This run uses the IHP SG13G2 PDK with a modified .lib file. The gates' delay, capacitance and power values were changed, so the results differ from those of the original IHP SG13G2. The other PDK files (.lef, .gds, wire RC) are unchanged.

`src/rtl/fila_ctrl.sv`:
```
// Queue controller: arbitrates deserializer bytes and external dequeue requests
// into one-at-a-time enqueue/dequeue commands, confirming each via the queue length.
module fila_ctrl #(
  parameter int DEPTH   = 8,
  parameter int TIMEOUT = 4
) (
  input  logic       clock_10KHz,
  input  logic       reset,
  input  logic       data_ready,
  input  logic [7:0] data_in,
  input  logic       dequeue_req,
  input  logic [3:0] len_in,
  output logic       enqueue_out,
  output logic       dequeue_out,
  output logic [7:0] data_out,
  output logic       ack_out,
  output logic       full_out,
  output logic       empty_out,
  output logic       error_out
);

  localparam int            TW        = (TIMEOUT < 2) ? 1 : $clog2(TIMEOUT + 1);
  localparam logic [TW-1:0] TIMER_MAX = TW'(TIMEOUT);
  localparam logic [4:0]    DEPTH_W   = 5'(DEPTH);
  localparam logic          GRANT_ENQ = 1'b0;
  localparam logic          GRANT_DEQ = 1'b1;

  typedef enum logic [2:0] {
    IDLE     = 3'd0,
    ENQ      = 3'd1,
    ENQ_WAIT = 3'd2,
    ACK      = 3'd3,
    DEQ      = 3'd4,
    DEQ_WAIT = 3'd5
  } state_t;

  state_t        state;
  state_t        next_state;
  logic [TW-1:0] timer;
  logic [TW-1:0] timer_next;
  logic [TW-1:0] timer_inc;
  logic [3:0]    len_snap;
  logic [3:0]    len_snap_next;
  logic          last_grant;
  logic          last_grant_next;
  logic [7:0]    data_next;
  logic          error_next;
  logic          enq_ok;
  logic          deq_ok;
  logic          timed_out;

  // Full also covers out-of-range lengths above DEPTH.
  assign full_out  = ({1'b0, len_in} >= DEPTH_W);
  assign empty_out = (len_in == 4'd0);
  assign enq_ok    = data_ready & ~full_out;
  assign deq_ok    = dequeue_req & ~empty_out;
  assign timer_inc = (timer == TIMER_MAX) ? timer : timer + TW'(1);
  assign timed_out = (timer_inc == TIMER_MAX);

  // State, datapath and strobe registers; strobes are decoded from the next state.
  always_ff @(posedge clock_10KHz or posedge reset) begin
    if (reset) begin
      state       <= IDLE;
      timer       <= '0;
      len_snap    <= 4'd0;
      last_grant  <= GRANT_DEQ;
      data_out    <= 8'h00;
      error_out   <= 1'b0;
      enqueue_out <= 1'b0;
      dequeue_out <= 1'b0;
      ack_out     <= 1'b0;
    end else begin
      state       <= next_state;
      timer       <= timer_next;
      len_snap    <= len_snap_next;
      last_grant  <= last_grant_next;
      data_out    <= data_next;
      error_out   <= error_next;
      enqueue_out <= (next_state == ENQ);
      dequeue_out <= (next_state == DEQ);
      ack_out     <= (next_state == ACK);
    end
  end

  // Next-state logic: round-robin grant in IDLE, then wait for len_in to confirm.
  always_comb begin
    next_state      = state;
    timer_next      = timer;
    len_snap_next   = len_snap;
    last_grant_next = last_grant;
    data_next       = data_out;
    error_next      = error_out;
    case (state)
      IDLE: begin
        if (enq_ok && (!deq_ok || (last_grant == GRANT_DEQ))) begin
          next_state      = ENQ;
          data_next       = data_in;
          last_grant_next = GRANT_ENQ;
        end else if (deq_ok) begin
          next_state      = DEQ;
          last_grant_next = GRANT_DEQ;
        end else begin
          next_state = IDLE;
        end
      end
      ENQ: begin
        len_snap_next = len_in;
        timer_next    = '0;
        next_state    = ENQ_WAIT;
      end
      ENQ_WAIT: begin
        if (len_in == len_snap + 4'd1) begin
          next_state = ACK;
        end else begin
          timer_next = timer_inc;
          if (timed_out) begin
            error_next = 1'b1;
            next_state = ACK;
          end else begin
            next_state = ENQ_WAIT;
          end
        end
      end
      // Leaving only once data_ready falls guarantees a byte is never enqueued twice.
      ACK: begin
        if (!data_ready) begin
          next_state = IDLE;
        end else begin
          next_state = ACK;
        end
      end
      DEQ: begin
        len_snap_next = len_in;
        timer_next    = '0;
        next_state    = DEQ_WAIT;
      end
      DEQ_WAIT: begin
        if (len_in == len_snap - 4'd1) begin
          next_state = IDLE;
        end else begin
          timer_next = timer_inc;
          if (timed_out) begin
            error_next = 1'b1;
            next_state = IDLE;
          end else begin
            next_state = DEQ_WAIT;
          end
        end
      end
      default: begin
        next_state = IDLE;
      end
    endcase
  end

endmodule

```
`config.mk`:
```
export PLATFORM = ihp-sg13g2
export DESIGN_NAME = fila_ctrl
export DESIGN_NICKNAME = d
export VERILOG_FILES = /design/src/rtl/fila_ctrl.sv
export SDC_FILE = /design/constraint.sdc
export NUM_CORES = 1
export LEC_CHECK = 0
export BUFFER_PORTS_ARGS = -buffer_cell sg13g2_buf_4
export CAP_MARGIN = 20
export CELL_PAD_IN_SITES_DETAIL_PLACEMENT = 1
export CELL_PAD_IN_SITES_GLOBAL_PLACEMENT = 1
export CORE_MARGIN = 25
export CORE_UTILIZATION = 34
export CTS_CLUSTER_DIAMETER = 100
export CTS_CLUSTER_SIZE = 7
export DETAILED_ROUTE_END_ITERATION = 12
export GPL_TIMING_DRIVEN = 0
export LIB_FILES = /design/modified/sg13g2_stdcell_typ_1p20V_25C.lib
export PLACE_DENSITY = 0.74
export REMOVE_ABC_BUFFERS = 1
export SLEW_MARGIN = 10
export SYNTH_ARGS = -nofsm -noshare
export SYNTH_HDL_FRONTEND = slang
export SYNTH_SLANG_ARGS = --single-unit
```
`constraint.sdc`:
```
create_clock -name clock_10KHz -period 2.67 [get_ports clock_10KHz]
set_input_delay 0.267 -clock clock_10KHz [delete_from_list [all_inputs] [get_ports clock_10KHz]]
set_output_delay 0.267 -clock clock_10KHz [all_outputs]
set_load 0.02 [all_outputs]
```
`ihp-sg13g2_excerpts/config.mk`:
```
# Some lines of ihp-sg13g2/config.mk
# A value set with ?= is a default, which the design's own settings replace.
export DONT_USE_CELLS += \
sg13g2_lgcp_1 \
sg13g2_sighold \
sg13g2_slgcp_1 \
sg13g2_dfrbp_2
export MIN_ROUTING_LAYER    ?= Metal2
export MAX_ROUTING_LAYER    ?= Metal5
```
`ihp-sg13g2_excerpts/tech.lef`:
```
# Some lines of ihp-sg13g2/lef/sg13g2_tech.lef
LAYER Metal2
  TYPE ROUTING ;
  DIRECTION VERTICAL ;
  PITCH 0.48 ;
  WIDTH 0.20 ;
END Metal2
LAYER Metal3
  TYPE ROUTING ;
  DIRECTION HORIZONTAL ;
  PITCH 0.42 ;
  WIDTH 0.20 ;
END Metal3
LAYER Metal4
  TYPE ROUTING ;
  DIRECTION VERTICAL ;
  PITCH 0.48 ;
  WIDTH 0.20 ;
END Metal4
LAYER Metal5
  TYPE ROUTING ;
  DIRECTION HORIZONTAL ;
  PITCH 0.42 ;
  WIDTH 0.20 ;
END Metal5
# Some lines of ihp-sg13g2/lef/sg13g2_stdcell.lef
SITE CoreSite
  CLASS CORE ;
  SIZE 0.48 BY 3.78 ;
END CoreSite
```
`ihp-sg13g2_excerpts/setRC.tcl`:
```
# Some lines of ihp-sg13g2/setRC.tcl
# Resistance in kohm and capacitance in pF, per um of wire. Final timing uses extracted values instead.
set_layer_rc -layer Metal2 -resistance 2.53519E-03 -capacitance 1.69121E-04
set_layer_rc -layer Metal3 -resistance 1.54329E-03 -capacitance 1.82832E-04
set_layer_rc -layer Metal4 -resistance 6.31424E-04 -capacitance 1.66454E-04
set_layer_rc -layer Metal5 -resistance 6.84051E-04 -capacitance 8.57431E-05
set_wire_rc -signal -resistance 2.07259E-03 -capacitance 1.73072E-04
set_wire_rc -clock -resistance 2.48603E-03 -capacitance 1.44812E-04
```
`ihp-sg13g2_excerpts/modified/cells.lib`:
```
/* Modified .lib (not the original IHP SG13G2 values) */
/* An excerpt, not the whole library; the values are the modified ones that the flow read. Cells:
   for some kinds of gate, the type with the most total area after synthesis of run 1. It also
   covers part of the worst setup path after layout of run 1. Some of that path's arcs have their
   delay table, with only the index points near the path's slews and loads. Of an arc's conditions,
   only those that set its delay on the path are kept. Further tables are examples, with their first
   few index points only. Everything else is left out. */
/* /design/modified/sg13g2_stdcell_typ_1p20V_25C.lib (modified) */
library (sg13g2_stdcell_typ_1p20V_25C) {
  delay_model : table_lookup;
  capacitive_load_unit (1,pf);
  leakage_power_unit : "1pW";
  time_unit : "1ns";
  voltage_unit : "1V";
  input_threshold_pct_fall : 50;
  input_threshold_pct_rise : 50;
  nom_voltage : 1.2;
  output_threshold_pct_fall : 50;
  output_threshold_pct_rise : 50;
  slew_lower_threshold_pct_fall : 20;
  slew_lower_threshold_pct_rise : 20;
  slew_upper_threshold_pct_fall : 80;
  slew_upper_threshold_pct_rise : 80;
  power_lut_template (POWER_7x7ds1) {
    variable_1 : input_transition_time;
    variable_2 : total_output_net_capacitance;
  }
  lu_table_template (TIMING_DELAY_7x7ds1) {
    variable_1 : input_net_transition;
    variable_2 : total_output_net_capacitance;
  }
  power_lut_template (passive_POWER_7x1ds1) {
    variable_1 : input_transition_time;
  }
  cell (sg13g2_a21oi_1) {
    area : 9.072;
    cell_leakage_power : 50.3699;
    pin (Y) {
      direction : "output";
      function : "!((A1*A2)+B1)";
      max_capacitance : 0.3;
    }
    pin (A1) {
      direction : "input";
      capacitance : 0.00210974;
    }
    pin (A2) {
      direction : "input";
      capacitance : 0.00213464;
    }
    pin (B1) {
      direction : "input";
      capacitance : 0.0020148;
    }
  }
  cell (sg13g2_a221oi_1) {
    area : 14.5152;
    pin (Y) {
      direction : "output";
      function : "!((A1*A2)+(B1*B2)+C1)";
      max_capacitance : 0.3;
      timing () {
        related_pin : "B1";
        timing_sense : negative_unate;
        timing_type : combinational;
        when : "(A1 * !A2 * B2 * !C1)";
        cell_rise (TIMING_DELAY_7x7ds1) {
          index_1 ("0.0186, 0.0966");
          index_2 ("0.001, 0.0234, 0.039");
          values ( \
            "0.09639, 0.299194, 0.438125", \
            "0.123326, 0.32921, 0.468743" \
          );
        }
      }
    }
    pin (A1) {
      direction : "input";
      capacitance : 0.00207658;
    }
    pin (A2) {
      direction : "input";
      capacitance : 0.00210173;
    }
    pin (B1) {
      direction : "input";
      capacitance : 0.00204717;
    }
    pin (B2) {
      direction : "input";
      capacitance : 0.00211441;
    }
    pin (C1) {
      direction : "input";
      capacitance : 0.00199913;
    }
  }
  cell (sg13g2_buf_1) {
    area : 7.2576;
    pin (X) {
      direction : "output";
      function : "A";
      max_capacitance : 0.3;
      timing () {
        related_pin : "A";
        timing_sense : positive_unate;
        timing_type : combinational;
        cell_rise (TIMING_DELAY_7x7ds1) {
          index_1 ("0.0186, 0.0966, 0.174");
          index_2 ("0.0234, 0.039");
          values ( \
            "0.101477, 0.139824", \
            "0.131321, 0.16973", \
            "0.150286, 0.188622" \
          );
        }
      }
    }
    pin (A) {
      direction : "input";
      capacitance : 0.00194652;
    }
  }
  cell (sg13g2_buf_16) {
    area : 45.36;
    cell_leakage_power : 1025.19;
    pin (X) {
      direction : "output";
      function : "A";
      max_capacitance : 4.8;
    }
    pin (A) {
      direction : "input";
      capacitance : 0.0146629;
    }
  }
  cell (sg13g2_dfrbpq_1) {
    area : 48.9888;
    cell_leakage_power : 306.31;
    pin (Q) {
      direction : "output";
      function : "IQ";
      max_capacitance : 0.3;
      timing () {
        related_pin : "CLK";
        timing_sense : non_unate;
        timing_type : rising_edge;
        cell_rise (TIMING_DELAY_7x7ds1) {
          index_1 ("0.0186, 0.0966");
          index_2 ("0.001, 0.0234, 0.039");
          values ( \
            "0.134428, 0.190538, 0.22779", \
            "0.166739, 0.223344, 0.260695" \
          );
        }
      }
    }
    pin (CLK) {
      direction : "input";
      capacitance : 0.00218805;
      internal_power () {
        rise_power (passive_POWER_7x1ds1) {
          index_1 ("0.0186, 0.0966, 0.174");
          values ( \
            "0.0145818, 0.0140719, 0.0141067" \
          );
        }
      }
    }
    pin (D) {
      direction : "input";
      capacitance : 0.0011215;
    }
    pin (RESET_B) {
      direction : "input";
      capacitance : 0.00401846;
    }
    ff (IQ,IQN) {
      clear : "RESET_B'";
      clocked_on : "CLK";
      next_state : "D";
    }
  }
  cell (sg13g2_inv_1) {
    area : 5.4432;
    cell_leakage_power : 32.1316;
    pin (Y) {
      direction : "output";
      function : "!(A)";
      max_capacitance : 0.3;
      timing () {
        related_pin : "A";
        timing_sense : negative_unate;
        timing_type : combinational;
        cell_rise (TIMING_DELAY_7x7ds1) {
          index_1 ("0.0186, 0.0966, 0.174");
          index_2 ("0.001, 0.0234, 0.039");
          values ( \
            "0.0217986, 0.0899907, 0.135825", \
            "0.0422234, 0.135022, 0.182683", \
            "0.0524269, 0.170692, 0.223911" \
          );
        }
      }
    }
    pin (A) {
      direction : "input";
      capacitance : 0.00229396;
    }
  }
  cell (sg13g2_mux2_1) {
    area : 18.144;
    cell_leakage_power : 105.926;
    pin (X) {
      direction : "output";
      function : "(!S*A0)+(S*A1)";
      max_capacitance : 0.3;
      timing () {
        related_pin : "S";
        timing_sense : negative_unate;
        timing_type : combinational;
        when : "(A0 * !A1)";
        cell_fall (TIMING_DELAY_7x7ds1) {
          index_1 ("0.0966, 0.174");
          index_2 ("0.001, 0.0234");
          values ( \
            "0.177152, 0.245137", \
            "0.199064, 0.266928" \
          );
        }
      }
      internal_power () {
        related_pin : "S";
        rise_power (POWER_7x7ds1) {
          index_1 ("0.0186, 0.0966, 0.174");
          index_2 ("0.001, 0.0234, 0.039");
          values ( \
            "0.008986, 0.0093628, 0.00939002", \
            "0.00889558, 0.00925326, 0.00931108", \
            "0.00886469, 0.00915228, 0.00921327" \
          );
        }
      }
    }
    pin (A0) {
      direction : "input";
      capacitance : 0.00222444;
    }
    pin (A1) {
      direction : "input";
      capacitance : 0.00230769;
    }
    pin (S) {
      direction : "input";
      capacitance : 0.00404025;
    }
  }
  cell (sg13g2_nand3b_1) {
    area : 12.7008;
    cell_leakage_power : 88.7858;
    pin (Y) {
      direction : "output";
      function : "!(!A_N*B*C)";
      max_capacitance : 0.3;
      timing () {
        related_pin : "B";
        timing_sense : negative_unate;
        timing_type : combinational;
        cell_fall (TIMING_DELAY_7x7ds1) {
          index_1 ("0.0966, 0.174");
          index_2 ("0.001, 0.0234");
          values ( \
            "0.0883204, 0.246274", \
            "0.106837, 0.280174" \
          );
        }
      }
    }
    pin (A_N) {
      direction : "input";
      capacitance : 0.00153357;
    }
    pin (B) {
      direction : "input";
      capacitance : 0.00205143;
    }
    pin (C) {
      direction : "input";
      capacitance : 0.00206299;
    }
  }
  cell (sg13g2_nor2_1) {
    area : 7.2576;
    cell_leakage_power : 72.1434;
    pin (Y) {
      direction : "output";
      function : "!(A+B)";
      max_capacitance : 0.3;
      timing () {
        related_pin : "A";
        timing_sense : negative_unate;
        timing_type : combinational;
        cell_rise (TIMING_DELAY_7x7ds1) {
          index_1 ("0.0186, 0.0966");
          index_2 ("0.001, 0.0234");
          values ( \
            "0.0385921, 0.159084", \
            "0.0603618, 0.187717" \
          );
        }
      }
    }
    pin (A) {
      direction : "input";
      capacitance : 0.00276702;
    }
    pin (B) {
      direction : "input";
      capacitance : 0.00265634;
    }
  }
  cell (sg13g2_o21ai_1) {
    area : 9.072;
    cell_leakage_power : 92.4472;
    pin (Y) {
      direction : "output";
      function : "!((A1+A2)*B1)";
      max_capacitance : 0.3;
      timing () {
        related_pin : "A1";
        timing_sense : negative_unate;
        timing_type : combinational;
        cell_rise (TIMING_DELAY_7x7ds1) {
          index_1 ("0.0186, 0.0966");
          index_2 ("0.001, 0.0234, 0.039");
          values ( \
            "0.0795414, 0.266116, 0.393871", \
            "0.113464, 0.304678, 0.43277" \
          );
        }
      }
      internal_power () {
        related_pin : "B1";
        rise_power (POWER_7x7ds1) {
          index_1 ("0.0186, 0.0966, 0.174");
          index_2 ("0.001, 0.0234");
          values ( \
            "0.00153626, 0.00200214", \
            "0.00139714, 0.00178803", \
            "0.00153165, 0.00165681" \
          );
        }
      }
    }
    pin (A1) {
      direction : "input";
      capacitance : 0.00256238;
    }
    pin (A2) {
      direction : "input";
      capacitance : 0.00253886;
    }
    pin (B1) {
      direction : "input";
      capacitance : 0.00243932;
    }
  }
  cell (sg13g2_or3_1) {
    area : 12.7008;
    cell_leakage_power : 62.1807;
    pin (X) {
      direction : "output";
      function : "(A+B+C)";
      max_capacitance : 0.3;
      timing () {
        related_pin : "A";
        timing_sense : positive_unate;
        timing_type : combinational;
        cell_rise (TIMING_DELAY_7x7ds1) {
          index_1 ("0.174, 0.3294");
          index_2 ("0.001, 0.0234, 0.039");
          values ( \
            "0.147895, 0.224626, 0.273058", \
            "0.193191, 0.272777, 0.320822" \
          );
        }
      }
    }
    pin (A) {
      direction : "input";
      capacitance : 0.00171219;
    }
    pin (B) {
      direction : "input";
      capacitance : 0.00166824;
    }
    pin (C) {
      direction : "input";
      capacitance : 0.00158603;
    }
  }
  cell (sg13g2_xnor2_1) {
    area : 14.5152;
    cell_leakage_power : 85.6975;
    pin (Y) {
      direction : "output";
      function : "!(A^B)";
      max_capacitance : 0.3;
      timing () {
        related_pin : "A";
        timing_sense : non_unate;
        timing_type : combinational;
        cell_rise (TIMING_DELAY_7x7ds1) {
          index_1 ("0.0186, 0.0966, 0.174");
          index_2 ("0.001, 0.0234, 0.039");
          values ( \
            "0.0364454, 0.124898, 0.185152", \
            "0.0548983, 0.146451, 0.206949", \
            "0.0663616, 0.165066, 0.226087" \
          );
        }
      }
    }
    pin (A) {
      direction : "input";
      capacitance : 0.00550935;
    }
    pin (B) {
      direction : "input";
      capacitance : 0.00498654;
    }
  }
}
```
The following results are with the modified .lib, not the original.
### After elaboration in Yosys (flattened, before gate mapping)

Index checks and enable logic that the tools add are counted.

* word-level logic and storage cells: 62
* bits of input ports: 16
* register bits: 23
* output and inout bits: 14

* $add $sub $neg: 3
* magnitude comparators: 1
* equal/unequal tests: 14
* reduce and logical (&&, ||, !) cells: 13
* bitwise logic cells: 4
* mux-type cells: 18

Operator list (count)
* two-way mux 3 bit: 7
* case mux 3 bit (6 select lines): 1
* equality test 3 bit (second input constant): 5
* equality test 3 x 2 -> 1 bit (second input constant): 3
* case mux 3 bit (3 select lines): 1
* equality test 4 bit: 2
* two-way mux 1 bit: 7
* equality test 3 x 1 -> 1 bit (second input constant): 2
* AND reduction 3 bit: 2
* adder 4 x 1 -> 4 bit (second input constant): 1
* greater-or-equal comparator 4 bit (second input constant): 1
* zero test 4 bit: 1
* != test 2 bit (second input constant): 2
* AND reduction 2 bit: 2
* nonzero test 2 bit: 2
* subtractor 4 x 1 -> 4 bit (second input constant): 1
* adder 3 x 1 -> 3 bit (second input constant): 1
* zero test 3 bit: 1
* nonzero test 3 bit: 1
* AND 1 bit: 2
* two-way mux 2 bit: 1
* NOT 1 bit: 2
* case mux 1 bit (2 select lines): 1
* OR reduction 2 bit: 1
* 3 further kinds: 3

### Longest topological paths before layout

Gate-level depths: netlist of run 1.

* depth in word-level cells: 9
* depth in mapped cells: 8
* gate-level depth less buffers: 6

### Worst setup path before layout of run 1

OpenSTA, ideal clock, no wires.

* path kind: input to register
* start: input len_in[3]
* end: register data_out[0]
* path buffers: 1
* data required time: 2568 ps
* data arrival time: 1094 ps
* setup time: 102 ps
* stages: 5
* path slack: 1474 ps
* cell sequence: nor4_1 nor2b_1 a21o_1 buf_1 mux2_1

* word-level cells in the longest chain between the ends: 7
* elaborated cells between the ends (all ways): 10
* classes of those cells: order compare: 1; bitwise: 4; reduce/logical: 5

RTL lines
* from (decl): RTL line 12 `input logic [3:0] len_in,`
* parallel branches: the longest is 5 deep, another holds greater-or-equal comparator 4 bit
* logical AND 1 bit *: RTL line 95 `if (enq_ok && (!deq_ok || (last_grant == GRANT_DEQ))) begin`
* AND reduction 2 bit (no source line) *
* to (signal assigned): RTL line 77 `data_out <= data_next;`
* to (decl): RTL line 15 `output logic [7:0] data_out,`

Mark *: on every way between the ends.
A chain may end at the register's enable or synchronous reset.

### Worst setup path after layout of run 1

* start: register len_snap[1]
* end: register timer[0]

* word-level cells in the longest chain between the ends: 4
* elaborated cells between the ends (all ways): 7
* classes of those cells: add/sub: 2; eq/ne: 4; reduce/logical: 1

RTL lines
* from (decl): RTL line 42 `logic [3:0] len_snap;`
* from (signal assigned): RTL line 75 `len_snap <= len_snap_next;`
* subtractor 4 x 1 -> 4 bit / adder 4 x 1 -> 4 bit (equally long branches): RTL line 138, 112
* equality test 4 bit (on tied branches): RTL line 138, 112
* != test 2 bit (no source line)
* AND reduction 3 bit (no source line) *
* to (signal assigned): RTL line 74 `timer <= timer_next;`
* to (decl): RTL line 39 `logic [TW-1:0] timer;`

Mark *: on every way between the ends. The rest lies on a longest branch, timed or not.

### The excerpt's cells in the synthesized netlist of run 1

Cells by type
* dfrbpq_1: count 23, area of all instances 1126.7 um^2
* mux2_1: count 13, area of all instances 235.9 um^2
* o21ai_1: count 9, area of all instances 81.6 um^2
* nand3b_1: count 6, area of all instances 76.2 um^2
* xnor2_1: count 4, area of all instances 58.1 um^2
* nor2_1: count 7, area of all instances 50.8 um^2
* buf_16: count 1, area of all instances 45.4 um^2
* inv_1: count 8, area of all instances 43.5 um^2
* a21oi_1: count 4, area of all instances 36.3 um^2
* or3_1: count 2, area of all instances 25.4 um^2
* a221oi_1: count 1, area of all instances 14.5 um^2
* buf_1: count 2, area of all instances 14.5 um^2
* other types (14): count 38, area of all instances 395.5 um^2
* total: count 118, area of all instances 2204.4 um^2

### Slew, load and delay along the final worst setup path of run 1

Extracted parasitics: loads include the wires, and delays are computed at the effective capacitance, not at the whole load.

* path kind: register to register
* clock arrival at the launching flip-flop: 0.1570 ns

Arcs
* dfrbpq_1: timing arc CLK to Q, edges rise to rise, wire delay to the input 0.0000 ns, slew at the input 0.0359 ns, load capacitance 0.0080 pF, arc delay 0.1592 ns, arrival at the output 0.3162 ns
* buf_1: timing arc A to X, edges rise to rise, wire delay to the input 0.0000 ns, slew at the input 0.0366 ns, load capacitance 0.0338 pF, arc delay 0.1338 ns, arrival at the output 0.4501 ns
* nand3b_1: timing arc B to Y, edges rise to fall, wire delay to the input 0.0003 ns, slew at the input 0.1262 ns, load capacitance 0.0028 pF, arc delay 0.1083 ns, arrival at the output 0.5587 ns
* mux2_1: timing arc A0 to X, edges fall to fall, wire delay to the input 0.0000 ns, slew at the input 0.0670 ns, load capacitance 0.0029 pF, arc delay 0.1269 ns, arrival at the output 0.6856 ns
* a221oi_1: timing arc B1 to Y, edges fall to rise, wire delay to the input 0.0000 ns, slew at the input 0.0365 ns, load capacitance 0.0158 pF, arc delay 0.2372 ns, arrival at the output 0.9228 ns
* or3_1: timing arc A to X, edges rise to rise, wire delay to the input 0.0002 ns, slew at the input 0.2580 ns, load capacitance 0.0196 pF, arc delay 0.2374 ns, arrival at the output 1.1604 ns
* mux2_1: timing arc S to X, edges rise to fall, wire delay to the input 0.0002 ns, slew at the input 0.1012 ns, load capacitance 0.0014 pF, arc delay 0.1798 ns, arrival at the output 1.3404 ns

* data arrival time: 1.3404 ns
* data required time: 2.7299 ns
* path slack: 1.3895 ns

The following results are with the modified .lib, not the original.
==> results of run 1 <==
-- sequential cells by signal, summed over array words and instances (netlist names), 3 cells and up --
| register | flops |
|---|---|
| data_out | 8 |
| len_snap | 4 |
| state | 3 |
| timer | 3 |
-- critical path, delay by kind of cell (launching register included) --
kind | cells | cell delay (ns)
AOI/OAI and AO/OA | 1 | 0.24
buffers and inverters | 1 | 0.13
DFF | 1 | 0.16
muxes | 2 | 0.31
and+or+nand+nor | 2 | 0.35
-- metrics by stage --
stage / hold WS (ns) / utilization (%) / total power, uW
3_3_place_gp: 0.250 / 42.4 / 1470
4_1_cts: 0.264 / 44.6 / 1630
2_1_floorplan: 0.246 / - / 1310
5_1_grt: 0.280 / 44.6 / 1700
6_report: 0.257 / 44.6 / 1620
3_5_place_dp: 0.255 / 43.3 / 1500
-- cells in the final DEF (no fill, tap or decap) --
| cell type | n |
|---|---|
| buf_1 | 7 |
| dfrbpq_1 | 23 |
| inv_1 | 9 |
| a22oi_1 | 2 |
| nor2_1 | 7 |
| xnor2_1 | 4 |
| mux2_2 | 1 |
| or3_1 | 2 |
| xor2_1 | 3 |
| a21oi_1 | 4 |
| nor4_2 | 1 |
| nor4_1 | 2 |
| or2_1 | 1 |
| nand3_1 | 3 |
| o21ai_1 | 9 |
| nand2b_1 | 8 |
| a21o_1 | 2 |
| nand2_1 | 5 |
| mux2_1 | 13 |
| a221oi_1 | 1 |
| nor2b_1 | 4 |
| nand3b_1 | 6 |
| buf_4 | 34 |
| nor3_1 | 4 |
| or3_2 | 1 |
-- kinds of logic (layout without fill, tap and decap cells) --
group	Yosys count	count (layout)	share of synthesized area, %
xor gates and xnor gates	7	7	4.61
DFF	23	23	51.1
muxes	14	14	11.6
AOI/OAI and AO/OA	18	18	8.14
and+or+nand+nor	44	44	19.4
buffers and inverters	12	50	5.10
-- metal layers --
metal	up-vias	share of wire [%]
Metal4	0	0.14
Metal1	502	-
Metal3	4	40
Metal2	422	60
Metal5	-	0
-- worst min-delay path by stage --
stage,startpoint,endpoint,cells after the start
finish,error_out$_DFFE_PP0P_,error_out$_DFFE_PP0P_,2
global route,error_out$_DFFE_PP0P_,error_out$_DFFE_PP0P_,2
detailed placement,error_out$_DFFE_PP0P_,error_out$_DFFE_PP0P_,2
floorplan,last_grant$_DFFE_PP1P_,last_grant$_DFFE_PP1P_,1
global placement,error_out$_DFFE_PP0P_,error_out$_DFFE_PP0P_,2
CTS,error_out$_DFFE_PP0P_,error_out$_DFFE_PP0P_,2
-- layout make-up --
type                            instances  area (um^2)
Fill cell                             408         3340
Sequential cell                        23         1130
Multi-Input combinational cell         83          965
Timing Repair Buffer                   36          472
Clock buffer                            5         72.6
Inverter                                8         43.5
Clock inverter                          1         5.44
-- power groups by stage --
stage	Combinational, uW	Clock (uW)	Sequential (uW)
global route	584	145	976
floorplan	317	0	993
finish	528	128	960
global placement	501	0	967
CTS	537	134	961
detailed placement	534	0	968
==> impl_metrics.json, run 1 <==
{
  "drc": 0,
  "synth.distinct_cells": 26,
  "final_cells": 156,
  "grt_usage_pct": 3.57,
  "grtUsagemetal4_pct": 0,
  "relSlewSlack_pct": 89.7,
  "drt_wl_total_um": 4350,
  "synth_most_common_cell": "dfrbpq_1",
  "peakVddDrop_mv": 4.67,
  "grt_max_degree": 9,
  "status": "finished, final reports clean",
  "metal2_usage_pct": 9.43,
  "drv_fanout": 0,
  "finalWorstSetupSlack_ns": 1.39,
  "ctsHoldBuffers": 0,
  "post-place-ws_ns": 1.28,
  "wl_per_cell_um": 27.9,
  "crit_type": "flop to flop",
  "gp_congestion": 0.477,
  "p_per_area_mw_per_mm2": 602,
  "synth.area.top_cells": "dfrbpq_1 51%, mux2_1 11%, o21ai_1 3.7%, nand3b_1 3.5%, nand2b_1 3.3%",
  "synth-warning-count": 1,
  "p_comb_share_pct": 32.7,
  "crit_top_cell": "mux2_1",
  "final_nets": 173,
  "p_clk_share_pct": 7.9,
  "synth_top_cell_area_share_pct": 51.1,
  "synth_flop_cell": "dfrbpq_1",
  "cp_max_fo": 8,
  "synth.avg_cell_area_um2": 18.7,
  "postRouteAntennaNets": 0,
  "die_x_um": 131,
  "cts_resized": 0,
  "io_pins": 30,
  "rr_endpoint": "timer[0]$_DFFE_PP0P_",
  "antenna_cells": 0,
  "clock.fmax_ghz": 0.781,
  "tap_cells": 0,
  "setup_violations": 0,
  "fin_area_mm2": 0.00269,
  "placedCellCount": 150,
  "holdCritPathClass": "flop to flop",
  "die_area_mm2": 0.0170,
  "core-area_mm2": 0.00602,
  "cts-root-buf": "buf_4",
  "detail_route.first_pass.iterations": 4,
  "period_minus_slack_ns": 1.28,
  "ys_seq_area_share_pct": 51.1,
  "cp_slowest_stage_delay_ns": 0.24,
  "overflow": 0,
  "drtIter0Drc": 44,
  "syn_area_mm2": 0.00220,
  "yosys-top-cells-count": "23 x dfrbpq_1, 13 x mux2_1, 9 x o21ai_1",
  "grt_pass1_vias": 1044,
  "insertion_delay_ns": 0.16,
  "drv_slew": 0,
  "ys_ff_latch": 23,
  "wl_metal3_um": 1730,
  "rr_worst_depth": 6,
  "slowest_stage": "a221oi_1",
  "initial_utilization_pct": 36.6,
  "setup.worst_path.start_class": "flop",
  "grt_setup_unrepaired": "no",
  "port_buffers": 29,
  "required_ns": 2.73,
  "p_leak_uw": 0.164,
  "post-cts-setup-buffer-count": 0,
  "wl_metal4_um": 6,
  "finalHoldViolCount": 0,
  "postSynthCellCount": 118,
  "end_kind": "flop",
  "endpoint": "timer[0]$_DFFE_PP0P_",
  "reg2reg_from": "len_snap[1]$_DFFE_PP0P_",
  "antenna_found_initial": 0,
  "areaGrowthSynthToFinish_pct": 21.8,
  "fin_crit_sh_pct": 48.0,
  "p_seq_share_pct": 59.4,
  "p_sw_uw": 360,
  "cts.path.max_buffers": 2,
  "dp_hpwl_um": 3600,
  "skew_ns": 0.00249,
  "vias": 928,
  "cts.sinks": 23,
  "crit_arrival_ns": 1.34,
  "clk_pin_slew_worst_paths_ns": 0.04,
  "crit_chain": "buf_1 > nand3b_1 > mux2_1 > a221oi_1 > or3_1 > mux2_1",
  "maxCapViolCount": 0,
  "setup-tns-final_ns": 0,
  "cts_tree": "done",
  "swShare_pct": 22.3,
  "worst_pin_slew_ns": 0.258,
  "r2r_slack_ns": 1.39,
  "htreeDepth": 2,
  "grt_use_metal3_pct": 5.31,
  "synth_largest_area_cell": "dfrbpq_1",
  "busiest_layer": "Metal2",
  "chipHeight_um": 131,
  "wl_metal2_um": 2610,
  "critPathLaunch": "len_snap[1]$_DFFE_PP0P_",
  "via_per_inst": 5.95,
  "numCtsBuffers": 5,
  "drive_gt1_share_pct": 23.7,
  "dpl_cell_area_mm2": 0.00261,
  "grt_pass1_wl_um": 6920,
  "rows": 20,
  "power.internal_uw": 1260
}
No activity file was read; power rests on OpenSTA's default activity.
==> run 2: changes to the inputs <==
ABC_AREA = 1   (was unset)
PLACE_DENSITY = 0.76   (was 0.74)
clock period = 1.3 ns   (was 2.67 ns; I/O delays follow)
The following results are with the modified .lib, not the original.
==> run 2 against run 1 <==
Compared with the run above:
- final cell count increased by 12%
- wire length rose by 5.1%
- die area is 1.1% lower
- largest power group unchanged
- critical path type unchanged
- combinational power grew 99%
- hold slack worse by 0.14 ns
- register-to-register slack worse by 1.1 ns
- critical path depth grew 2
- largest cell class unchanged
- non-clock buffer count shrank 1
- via count up 6.6%
==> impl_metrics.json, run 2 <==
{
  "status": "finished, final reports clean",
  "finalWorstSetupSlack_ns": 0.282,
  "core-area_mm2": 0.00599,
  "detail_route.first_pass.iterations": 4,
  "synth_largest_area_cell": "dfrbpq_1",
  "busiest_layer": "Metal2",
  "end_kind": "flop",
  "synth-warning-count": 1,
  "ys_ff_latch": 23,
  "grtUsagemetal4_pct": 0,
  "drive_gt1_share_pct": 27.4,
  "dp_hpwl_um": 3720,
  "synth.avg_cell_area_um2": 15.8,
  "ctsHoldBuffers": 0,
  "cp.depth": 8,
  "p_leak_uw": 0.161,
  "metal2_usage_pct": 10.2,
  "grt_pass1_wl_um": 7370,
  "relSlewSlack_pct": 91.9,
  "reg_top3": "data_out: 8 flops, len_snap: 4 flops",
  "die_x_um": 130,
  "rr_worst_depth": 8,
  "synth_top_cell_area_share_pct": 52.0,
  "port_buffers": 29,
  "postRouteAntennaNets": 0,
  "largest_register": "data_out",
  "required_ns": 1.36,
  "crit_arrival_ns": 1.08,
  "io_pins": 30,
  "post-cts-setup-buffer-count": 0,
  "final_cell_mix": "34 x buf_4, 23 x dfrbpq_1, 22 x inv_1",
  "wl_metal4_um": 42,
  "holdCritPathClass": "primary input to flop",
  "synth_flop_cell": "dfrbpq_1",
  "skew_ns": 0.00623,
  "crit_buf_inv": 0,
  "synth.distinct_cells": 24,
  "slowest_stage": "dfrbpq_1",
  "grt_pass1_vias": 1060,
  "drc": 0,
  "postSynthCellCount": 137,
  "via_per_inst": 5.65,
  "syn_area_mm2": 0.00217,
  "cts-root-buf": "buf_4",
  "setup.worst_path.start_class": "flop",
  "drtIter0Drc": 26,
  "final_nets": 192,
  "gp_congestion": 0.520,
  "setup-tns-final_ns": 0,
  "chipHeight_um": 130,
  "crit_chain": "nor2_2 > nand2_2 > xnor2_1 > nor2_2 > nand3_1 > nand3_1 > nand2_1 > nand2_2",
  "post-place-ws_ns": 0.157,
  "cp_slowest_stage_delay_ns": 0.20,
  "reg2reg_from": "len_snap[0]$_DFFE_PP0P_",
  "cp_max_fo": 5,
  "numCtsBuffers": 5,
  "maxCapViolCount": 0,
  "antenna_cells": 0,
  "wl_metal3_um": 1920,
  "endpoint": "timer[2]$_DFFE_PP0P_",
  "synth_most_common_cell": "dfrbpq_1",
  "timing.hold.ws_ns": 0.121,
  "rows": 20,
  "clk_pin_slew_worst_paths_ns": 0.04,
  "period_minus_slack_ns": 1.02,
  "htreeDepth": 2,
  "yosys-top-cells-count": "23 x dfrbpq_1, 21 x inv_1, 16 x nor2_1",
  "clock.fmax_ghz": 0.982,
  "final_common_cell": "buf_4",
  "worst_pin_slew_ns": 0.202,
  "critPathTopFamily": "simple AND/OR/NAND/NOR gates",
  "wl_metal2_um": 2610,
  "peakVddDrop_mv": 10.3,
  "areaGrowthSynthToFinish_pct": 23.4,
  "grt_usage_pct": 3.88,
  "grt_use_metal3_pct": 5.79,
  "rr_endpoint": "timer[2]$_DFFE_PP0P_",
  "initial_utilization_pct": 36.2,
  "cts_tree": "done",
  "fin_crit_sh_pct": 78.3,
  "wl_per_cell_um": 26.1,
  "antenna_found_initial": 0,
  "cts_resized": 0,
  "tap_cells": 0,
  "vias": 989,
  "synth.area.top_cells": "dfrbpq_1 52%, a21oi_1 5.4%, nor2_1 5.4%, inv_1 5.3%, nand3_1 4.2%",
  "drt_wl_total_um": 4570,
  "r2r_slack_ns": 0.28,
  "cts.path.max_buffers": 2,
  "setup_violations": 0,
  "p_per_area_mw_per_mm2": 1210,
  "crit_type": "flop to flop",
  "grt_max_degree": 9,
  "ys_seq_area_share_pct": 52.0,
  "critPathLaunch": "len_snap[0]$_DFFE_PP0P_",
  "finalHoldViolCount": 0,
  "insertion_delay_ns": 0.16,
  "grt_setup_unrepaired": "no",
  "drv_fanout": 0,
  "cts.sinks": 23,
  "drv_slew": 0,
  "overflow": 0,
  "largest_register_ffs": 8,
  "die_area_mm2": 0.0169
}
run 2: layout make-up:
cell class | instances | area [um^2]
clock buffers | 5 | 72.6
fillers | 426 | 3310
inverters | 22 | 122
multi-input cells | 89 | 882
flip-flops and latches | 23 | 1130
repair buffers | 35 | 464
clock inverters | 1 | 5.44
run 2: power by group:
group | internal (uW) | switching [uW] | total, uW
logic | 550 | 502 | 1050
registers | 1780 | 125 | 1900
clock network | 130 | 136 | 267
total | 2460 | 763 | 3220
run 2: cell families after synthesis:
family,share of synthesized area (%)
AO/OA/AOI/OAI,6.87
XOR/XNOR,6.03
buffers and inverters,7.29
flip-flops,52.0
multiplexers,1.76
AND/OR/NAND/NOR,26.0
run 2: per-stage QoR:
stage                     area [um^2]  instances  total power [uW]  util (%)
final                            2670        175              3220      44.6
after global routing             2670        175              3400      44.6
after CTS                        2670        175              3250      44.6
after detailed placement         2590        169              2960      43.3
after global placement           2550        163              2890      42.6
after floorplan                  2130        134              2600         -
run 2: routing by layer:
layer / up-vias / share of wire, %
Metal5: - / 0
Metal4: 0 / 0.92
Metal3: 6 / 42
Metal2: 448 / 57
Metal1: 535 / -
run 2: how the worst min path moves through the flow:
| stage | start | endpoint | depth (start not counted) |
|---|---|---|---|
| global route | data_in[1] | data_out[1]$_DFFE_PP0P_ | 3 |
| floorplan | data_in[0] | data_out[0]$_DFFE_PP0P_ | 2 |
| finish | data_in[1] | data_out[1]$_DFFE_PP0P_ | 3 |
| detailed placement | data_out[4]$_DFFE_PP0P_ | data_out[4]$_DFFE_PP0P_ | 2 |
| global placement | data_out[5]$_DFFE_PP0P_ | data_out[5]$_DFFE_PP0P_ | 2 |
| CTS | data_in[1] | data_out[1]$_DFFE_PP0P_ | 3 |
run 2: tightest hold or removal path: stages:
cell     delay, ns
buf_4         0.05
nor2_1        0.05
a21oi_1       0.03
==> run 3: changes to the inputs <==
ABC_AREA = 0   (was 1)
PLACE_DENSITY = 0.74   (was 0.76)
clock period = 1 ns   (was 1.3 ns; I/O delays follow)
The following results are with the modified .lib, not the original.
==> run 3 against run 2 <==
Compared with the run above:
- the run now ends with negative setup slack unresolved
- maximum frequency is 3.3% lower
- worst setup slack got worse by 0.33 ns
- final cell count fell by 3.4%
- clock power grew 28%
- wire length increased by 0.90%
- first-iteration DRC count rose to 2.6 times the previous value
- die area grew 1.1%
- largest power group unchanged
==> impl_metrics.json, run 3 (same netlist as run 1, synthesis figures left out) <==
{
  "status": "finished, violations left",
  "violations": "negative setup slack",
  "rr_worst_depth": 7,
  "cp_max_fo": 8,
  "overflow": 0,
  "largest_register_ffs": 8,
  "chipHeight_um": 131,
  "grt_pass1_vias": 1112,
  "skew_ns": 0.00224,
  "fin_crit_sh_pct": 105,
  "setup_violations": 4,
  "drc": 0,
  "clk_pin_slew_worst_paths_ns": 0.04,
  "final_util_pct": 47.1,
  "worst_pin_slew_ns": 0.193,
  "drv_fanout": 0,
  "post-place-ws_ns": -0.280,
  "holdCritPathClass": "primary input to flop",
  "detail_route.first_pass.iterations": 4,
  "wl_per_cell_um": 27.3,
  "dp_hpwl_um": 3600,
  "setup-tns-final_ns": -0.170,
  "r2r_slack_ns": -0.05,
  "cts.path.max_buffers": 2,
  "vias": 1000,
  "cts-root-buf": "buf_4",
  "port_buffers": 29,
  "crit_arrival_ns": 1.11,
  "grt_setup_unrepaired": "yes",
  "final_common_cell": "buf_4",
  "finalHoldViolCount": 0,
  "postRouteAntennaNets": 0,
  "antenna_found_initial": 0,
  "reg_top3": "data_out: 8 flops, len_snap: 4 flops",
  "initial_utilization_pct": 36.6,
  "core-area_mm2": 0.00602,
  "peakVddDrop_mv": 12.4,
  "numCtsBuffers": 5,
  "final_cell_mix": "34 x buf_4, 20 x dfrbpq_1, 13 x mux2_1, 13 x buf_1",
  "cts_tree": "done",
  "required_ns": 1.06,
  "min_to": "len_snap[0]$_DFFE_PP0P_",
  "relSlewSlack_pct": 92.3,
  "areaGrowthSynthToFinish_pct": 28.7,
  "clock.fmax_ghz": 0.950,
  "die_x_um": 131,
  "via_per_inst": 5.92,
  "crit_type": "flop to flop",
  "final_nets": 186,
  "largest_register": "data_out",
  "die_area_mm2": 0.0170,
  "drv_slew": 0,
  "grt_max_degree": 9,
  "end_kind": "flop",
  "setup.worst_path.start_class": "flop",
  "n_fill_cell": 407,
  "drive_gt1_share_pct": 29.6,
  "maxCapViolCount": 0,
  "drtIter0Drc": 67,
  "gp_congestion": 0.477,
  "critPathLaunch": "len_snap[1]$_DFFE_PP0P_",
  "rows": 20,
  "tap_cells": 0,
  "io_pins": 30,
  "cts.sinks": 23,
  "htreeDepth": 2,
  "hold_path_depth": 3,
  "rr_endpoint": "timer[0]$_DFFE_PP0P_",
  "p_per_area_mw_per_mm2": 1590,
  "grt_usage_pct": 3.74,
  "insertion_delay_ns": 0.16,
  "hold_start": "len_in[0]",
  "grt_pass1_wl_um": 7270,
  "period_minus_slack_ns": 1.05,
  "p_leak_uw": 0.156,
  "antenna_cells": 0,
  "drt_wl_total_um": 4610,
  "reg2reg_from": "len_snap[1]$_DFFE_PP0P_",
  "finalWorstSetupSlack_ns": -0.0523
}
-- run 3: cell count changes in the layout (fill, tap and decap cells not counted), sizes merged, moves of 9 or more --
| cell | before | now |
|---|---|---|
| nand2 | 17 | 5 |
| a21oi | 13 | 4 |
| nor2 | 18 | 7 |
| mux2 | 2 | 14 |
| buf | 40 | 54 |
| inv | 23 | 9 |
-- run 3: layer usage --
layer / share of wire [%] / routed length (um) / track usage [%] / vias up
Metal1: - / - / - / 528
Metal2: 60 / 2780 / 9.90 / 466
Metal3: 39 / 1820 / 5.57 / 6
Metal4: 0.33 / 15 / 0 / 0
Metal5: 0 / 0 / 0 / -
-- run 3: area by class of cell --
| class | count | area [um^2] | share of cell area [%] |
|---|---|---|---|
| flip-flops and latches | 23 | 1130 | 39.9 |
| repair buffers | 49 | 593 | 20.9 |
| clock buffers | 5 | 72.6 | 2.56 |
| inverters | 8 | 43.5 | 1.53 |
| clock inverters | 1 | 5.44 | 0.192 |
| multi-input cells | 83 | 991 | 34.9 |
-- run 3: per-stage QoR --
stage	power [uW]	instance area (um^2)	hold slack (ns)	std cells
final	4510	2840	0.119	169
after detailed placement	4010	2610	0.255	150
after CTS	4510	2810	0.114	167
after global routing	4760	2840	0.113	169
after global placement	3920	2560	0.250	143
after floorplan	3500	2140	0.195	114
-- run 3: what timing repair did --
action	4_1_cts	5_1_grt
pin swaps	9	1
setup buffers	12	4
hold buffers	0	0
gates resized for setup	10	2
endpoints found under the setup margin	12	13
-- run 3: critical path: stages, from the launching register on --
cell and delay (ns):
dfrbpq_2 0.16, buf_8 0.07, nand3b_1 0.10, mux2_1 0.13, a221oi_1 0.13, buf_2 0.11, or3_1 0.10, mux2_1 0.16
-- run 3: how the worst max path moves through the flow --
stage | end | slack (ns) | depth (start not counted)
2_1_floorplan | timer[0]$_DFFE_PP0P_ | -0.04 | 5
3_3_place_gp | timer[0]$_DFFE_PP0P_ | -0.20 | 5
3_5_place_dp | timer[0]$_DFFE_PP0P_ | -0.28 | 6
4_1_cts | timer[0]$_DFFE_PP0P_ | -0.05 | 7
5_1_grt | timer[2]$_DFFE_PP0P_ | -0.14 | 8
6_report | timer[0]$_DFFE_PP0P_ | -0.05 | 7
-- run 3: power by group --
part | internal [uW] | switching, uW
registers | 2390 | 198
logic | 929 | 654
clock network | 169 | 172
